===== src/rtl/sipo_rx_if.sv =====
// rtl/sipo_rx_if.sv - serial input and parallel word output bundle for sipo_rx
interface sipo_rx_if #(
  parameter int WIDTH = 32,
  parameter int DEPTH = 4
);
  localparam int LW = $clog2(DEPTH + 1);

  logic             sdi;
  logic             cs;
  logic [WIDTH-1:0] pdo;
  logic             pdo_valid;
  logic             pdo_ready;
  logic [LW-1:0]    level;
  logic             overflow;
  logic             ovf_clr;
  logic             abort;

  modport master (
    output sdi, cs, pdo_ready, ovf_clr,
    input  pdo, pdo_valid, level, overflow, abort
  );

  modport slave (
    input  sdi, cs, pdo_ready, ovf_clr,
    output pdo, pdo_valid, level, overflow, abort
  );
endinterface


===== src/rtl/sipo_rx.sv =====
// rtl/sipo_rx.sv - serial-in/parallel-out receiver with FWFT word FIFO
module sipo_rx #(
  parameter int WIDTH     = 32,
  parameter int DEPTH     = 4,
  parameter bit MSB_FIRST = 1'b1
) (
  input  logic      clk,
  input  logic      rst,
  sipo_rx_if.slave  bus
);
  localparam int BW = $clog2(WIDTH);
  localparam int PW = $clog2(DEPTH);
  localparam int LW = $clog2(DEPTH + 1);
  localparam logic [BW-1:0] BCNT_LAST = BW'(WIDTH - 1);
  localparam logic [LW-1:0] LVL_FULL  = LW'(DEPTH);

  logic [BW-1:0]    bcnt_q, bcnt_d;
  logic [WIDTH-1:0] sr_q, sr_d;
  logic [WIDTH-1:0] mem_q [DEPTH];
  logic [PW-1:0]    wptr_q, wptr_d;
  logic [PW-1:0]    rptr_q, rptr_d;
  logic [PW-1:0]    hptr_q, hptr_d;
  logic [LW-1:0]    level_q, level_d;
  logic             valid_q, valid_d;
  logic             ovf_q, ovf_d;
  logic             abort_q, abort_d;

  logic [WIDTH-1:0] shifted;
  logic             word_done;
  logic             pop;
  logic             push;
  logic             drop;
  logic             full;

  always_comb begin
    if (MSB_FIRST) begin
      shifted = {sr_q[WIDTH-2:0], bus.sdi};
    end else begin
      shifted = {bus.sdi, sr_q[WIDTH-1:1]};
    end
  end

  // A simultaneous pop frees the slot the completing word needs, so full only drops without one.
  always_comb begin
    word_done = bus.cs && (bcnt_q == BCNT_LAST);
    pop       = valid_q && bus.pdo_ready;
    full      = (level_q == LVL_FULL);
    push      = word_done && (!full || pop);
    drop      = word_done && full && !pop;
  end

  always_comb begin
    bcnt_d  = bcnt_q;
    sr_d    = sr_q;
    abort_d = 1'b0;
    if (bus.cs) begin
      sr_d   = shifted;
      bcnt_d = word_done ? '0 : bcnt_q + BW'(1);
    end else if (bcnt_q != '0) begin
      sr_d    = '0;
      bcnt_d  = '0;
      abort_d = 1'b1;
    end
  end

  always_comb begin
    wptr_d  = push ? wptr_q + PW'(1) : wptr_q;
    rptr_d  = pop  ? rptr_q + PW'(1) : rptr_q;
    level_d = level_q;
    case ({push, pop})
      2'b10:   level_d = level_q + LW'(1);
      2'b01:   level_d = level_q - LW'(1);
      default: level_d = level_q;
    endcase
    valid_d = (level_d != '0);
    // The head pointer freezes when the FIFO drains so pdo keeps showing the last word.
    hptr_d  = valid_d ? rptr_d : hptr_q;
    ovf_d   = drop | (ovf_q & ~bus.ovf_clr);
  end

  always_ff @(posedge clk) begin
    if (rst) begin
      bcnt_q  <= '0;
      sr_q    <= '0;
      wptr_q  <= '0;
      rptr_q  <= '0;
      hptr_q  <= '0;
      level_q <= '0;
      valid_q <= 1'b0;
      ovf_q   <= 1'b0;
      abort_q <= 1'b0;
      for (int i = 0; i < DEPTH; i++) begin
        mem_q[i] <= '0;
      end
    end else begin
      bcnt_q  <= bcnt_d;
      sr_q    <= sr_d;
      wptr_q  <= wptr_d;
      rptr_q  <= rptr_d;
      hptr_q  <= hptr_d;
      level_q <= level_d;
      valid_q <= valid_d;
      ovf_q   <= ovf_d;
      abort_q <= abort_d;
      if (push) begin
        mem_q[wptr_q] <= shifted;
      end
    end
  end

  assign bus.pdo       = mem_q[hptr_q];
  assign bus.pdo_valid = valid_q;
  assign bus.level     = level_q;
  assign bus.overflow  = ovf_q;
  assign bus.abort     = abort_q;
endmodule


===== src/flat_wrapper.sv =====
// flat-port wrapper written by rule: the top's interface ports become plain ports
module sipo_rx_flat 
#(
  parameter int WIDTH     = 32,
  parameter int DEPTH     = 4,
  parameter bit MSB_FIRST = 1'b1
)
  (clk, rst, bus_sdi, bus_cs, bus_pdo_ready, bus_ovf_clr, bus_pdo, bus_pdo_valid, bus_level, bus_overflow, bus_abort);
  sipo_rx_if #(.WIDTH(WIDTH), .DEPTH(DEPTH)) bus_i ();
  input  logic clk;
  input  logic rst;
  input wire logic [$bits(bus_i.sdi)-1:0] bus_sdi;
  input wire logic [$bits(bus_i.cs)-1:0] bus_cs;
  input wire logic [$bits(bus_i.pdo_ready)-1:0] bus_pdo_ready;
  input wire logic [$bits(bus_i.ovf_clr)-1:0] bus_ovf_clr;
  output wire logic [$bits(bus_i.pdo)-1:0] bus_pdo;
  output wire logic [$bits(bus_i.pdo_valid)-1:0] bus_pdo_valid;
  output wire logic [$bits(bus_i.level)-1:0] bus_level;
  output wire logic [$bits(bus_i.overflow)-1:0] bus_overflow;
  output wire logic [$bits(bus_i.abort)-1:0] bus_abort;
  assign bus_i.sdi = bus_sdi;
  assign bus_i.cs = bus_cs;
  assign bus_i.pdo_ready = bus_pdo_ready;
  assign bus_i.ovf_clr = bus_ovf_clr;
  assign bus_pdo = bus_i.pdo;
  assign bus_pdo_valid = bus_i.pdo_valid;
  assign bus_level = bus_i.level;
  assign bus_overflow = bus_i.overflow;
  assign bus_abort = bus_i.abort;
  sipo_rx #(.WIDTH(WIDTH), .DEPTH(DEPTH), .MSB_FIRST(MSB_FIRST)) u_core (.clk(clk), .rst(rst), .bus(bus_i));
endmodule

===== config.mk =====
export PLATFORM = ihp-sg13g2
export DESIGN_NAME = sipo_rx_flat
export DESIGN_NICKNAME = d
export VERILOG_FILES = /design/src/rtl/sipo_rx_if.sv /design/src/rtl/sipo_rx.sv /design/src/flat_wrapper.sv
export SDC_FILE = /design/constraint.sdc
export NUM_CORES = 1
export LEC_CHECK = 0
export ABC_AREA = 1
export BUFFER_PORTS_ARGS = -buffer_cell sg13g2_buf_1
export CAP_MARGIN = 20
export CORE_ASPECT_RATIO = 2
export CORE_MARGIN = 20
export CORE_UTILIZATION = 64
export CTS_CLUSTER_SIZE = 7
export DETAILED_ROUTE_END_ITERATION = 10
export GPL_TIMING_DRIVEN = 0
export PLACE_DENSITY_LB_ADDON = 0.05
export RECOVER_POWER = 100
export SETUP_SLACK_MARGIN = 0.2
export SYNTH_ARGS = -nofsm -noshare
export SYNTH_HDL_FRONTEND = slang
export SYNTH_SLANG_ARGS = --single-unit

===== constraint.sdc =====
create_clock -name clk -period 2.2 [get_ports clk]
set_clock_uncertainty 0.1 [all_clocks]
set_input_delay 0.22 -clock clk [delete_from_list [all_inputs] [get_ports clk]]
set_output_delay 0.22 -clock clk [all_outputs]
set_load 0.05 [all_outputs]

==> summary.txt <==
GRT
  – Initial antenna violation count: 0
  – First-pass GRT wire length: 47310 um
  – Vias in the first global route: 6811
  – Overall Global Routing Usage: 0.1137
  – Total grt overflow: 0
  – Largest net degree at the start of global routing: 17

Cells and area
  – Area growth from synthesis to layout: 25.97%
  – # nets final: 1184
  – Share of layout cells above drive strength 1: 0.1109
  – Most frequent cells in the layout: nand2_1 (221), dfrbpq_1 (178), tiehi (178)
  – Commonest non-fill, non-tap cell in the layout: nand2_1
  – Antenna cells: 0
  – Fin cells: 1190
  – Post-route cell area: 18200 um^2
  – Final core occ: 0.8253

Timing
  – Worst hold margin: 0.06632 ns
  – Fin crit period: 1.894 ns
  – # setup viols final: 0
  – Fin worst setup slack: 0.3056 ns
  – Hold Vio Cnt, Final: 0
  – Max-fanout violation count: 1
  – Crit share post-route: 0.8611
  – Pins Over Slew Limit: 0
  – Slew HR: 0.8641
  – TNS Setup: 0 ns
  – Worst Tran Pin Value: 0.3407 ns
  – Unrepaired setup endpoints after global routing: false
  – Fmax: 527.9 MHz

Detailed routing
  – WL/cell: 25.90 um
  – Residual DRC count: 0
  – Via count: 7137
  – Vias per cell: 5.997
  – Drt initial violations: 605
  – 1st-pass router iterations: 6
  – Routed WL: 30820 um
  – Metal4 wire length: 2836 um
  – ANT nets after route: 0
  – Metal3 Routed Length: 11180 um
  – DRT Metal2 WL: 16760 um

Power and ir drop
  – Final Power: 8.903 mW
  – Lkg Pwr: 361.2 nW
  – Max IR drop VDD: 6829 uV
  – Pwr Density: 489.2 nW/um^2

Die
  – I/O pin cnt: 44
  – Site row count: 55
  – Die area: 36920 um^2
  – Die H: 252.5 um
  – Total core area: 22050 um^2
  – Initial core utilization: 0.6551
  – Die width: 146.2 um
  – Tapcell Cnt: 0

Setup path
  – Worst setup EP type: flip-flop
  – CP Launch Type: flip-flop
  – Critical path class: reg2reg
  – Crit path launch: u_core.bcnt_q[0]
  – Critical path arrival: 2.02 ns
  – RR Startpoint: u_core.bcnt_q[0]
  – CP max FO: 8
  – Critical Path RT: 2.32 ns

Place
  – Port bufs: 42
  – Pre-CTS WS: 0.2297 ns
  – Placed inst area: 16420 um^2
  – Gpl congestion: 0.4989
  – Post-DP HPWL: 22800 um
  – Dpl cells: 1120

Clock network
  – Clock sinks: 178
  – CTS Buf Count: 49
  – Clock slew at reported path FFs: 0.03 ns
  – CTS tree: built
  – Root Driver: buf_8
  – Insertion delay to the later sink of the worst-skew pair: 0.37 ns
  – Clk buf depth: 3
  – H-tree depth: 5

Synth
  – Post-Syn Instances: 848
  – Yosys warnings: 1
  – Register area share after synthesis: 0.6036
  – Synth area leaders: dfrbpq_1 (60%), nand2_1 (11%), o21ai_1 (8.7%), a21oi_1 (4.5%), a22oi_1 (2.4%)
  – Post-synth top area share: 0.6036
  – Mapped Area: 14450 um^2
  – Post-synthesis register bit count: 178
  – Synthesized area per cell: 17.04 um^2
  – Library cells used by synthesis: 27
  – Cell taking the most area after synthesis: dfrbpq_1

Run
  – Max-cap violations: 0

Status
  – Failing checks: fanout limit
  – Run status: complete, but fails checks

Min path
  – Min-Delay Startpoint: rst
  – Hold WC Path Type: in2reg
kinds of logic (layout without fill, tap and decap cells):
group | after synthesis | count (layout) | synth area share
AOI/OAI and AO/OA | 262 | 262 | 0.1739
xor gates and xnor gates | 2 | 2 | 0.002009
buffers and inverters | 110 | 275 | 0.06141
DFF | 178 | 178 | 0.6036
other | 1 | 178 | 0.0005024
and+or+nand+nor | 295 | 295 | 0.1586
path summary, 6_finish.rpt:
path	end	slack [ns]	cells past startpoint
worst max-delay path	u_core.mem_q[0][18]	0.31	11
worst max register to register	u_core.mem_q[0][18]	0.31	11
worst min-delay path	u_core.bus.overflow	0.07	3
worst min register to register	u_core.bcnt_q[0]	0.19	1
what timing repair did:
item	CTS	global route
setup endpoints to repair	30	79
pin swaps	0	4
endpoints found under the hold margin	3	0
cloned	0	0
resized for setup	23	23
hold buffers	3	0
setup buffers	0	4
power by group:
group          switching (mW)  internal [mW]
combinational           0.867          0.310
clock                    1.07           2.18
sequential             0.0202           4.46
flip-flops by register name, summed over array words and instances (netlist names), 2 cells and up, named ones only:
name / count
u_core.mem_q: 128
u_core.sr_q: 31
u_core.bus.level: 3
u_core.bcnt_q: 5
u_core.hptr_q: 2
u_core.rptr_q: 2
u_core.wptr_q: 2
synth_stat cells (all sizes together):
library cell and n:
a22oi 32, nor4 1, nand3 10, buf 56
dfrbpq 178, nand4 1, nand2b 3, nor3 30
nor2 23, xnor2 2, nor2b 3, tiehi 1
a21o 20, inv 54, a21oi 72, o21ai 138
nand2 223, nand3b 1
routing by layer:
layer / up-vias / global-route usage / share of wire
Metal1: 3477 / - / -
Metal2: 3283 / 0.3259 / 0.54
Metal3: 370 / 0.1439 / 0.36
Metal4: 7 / 0.007490 / 0.092
Metal5: - / 0 / 0.0012
cell type report:
| cell class | instances | area (um^2) |
|---|---|---|
| plain buffers | 56 | 584.2 |
| clock buffers | 49 | 1504 |
| clock inverters | 14 | 76.20 |
| fillers | 844 | 3854 |
| inverters | 54 | 306.6 |
| multi-input cells | 559 | 4826 |
| flip-flops and latches | 178 | 8720 |
| tie cells | 178 | 1292 |
| repair buffers | 102 | 890.9 |
critical path: stages (launching register included):
cell,delay [ns]
dfrbpq_1,0.20
nand3_1,0.15
nor3_1,0.24
nand3_1,0.13
buf_4,0.12
nor2_2,0.07
inv_2,0.07
nor3_2,0.12
inv_2,0.10
buf_4,0.11
buf_1,0.20
o21ai_1,0.15
Note: power is estimated with default switching activity, not from simulation.
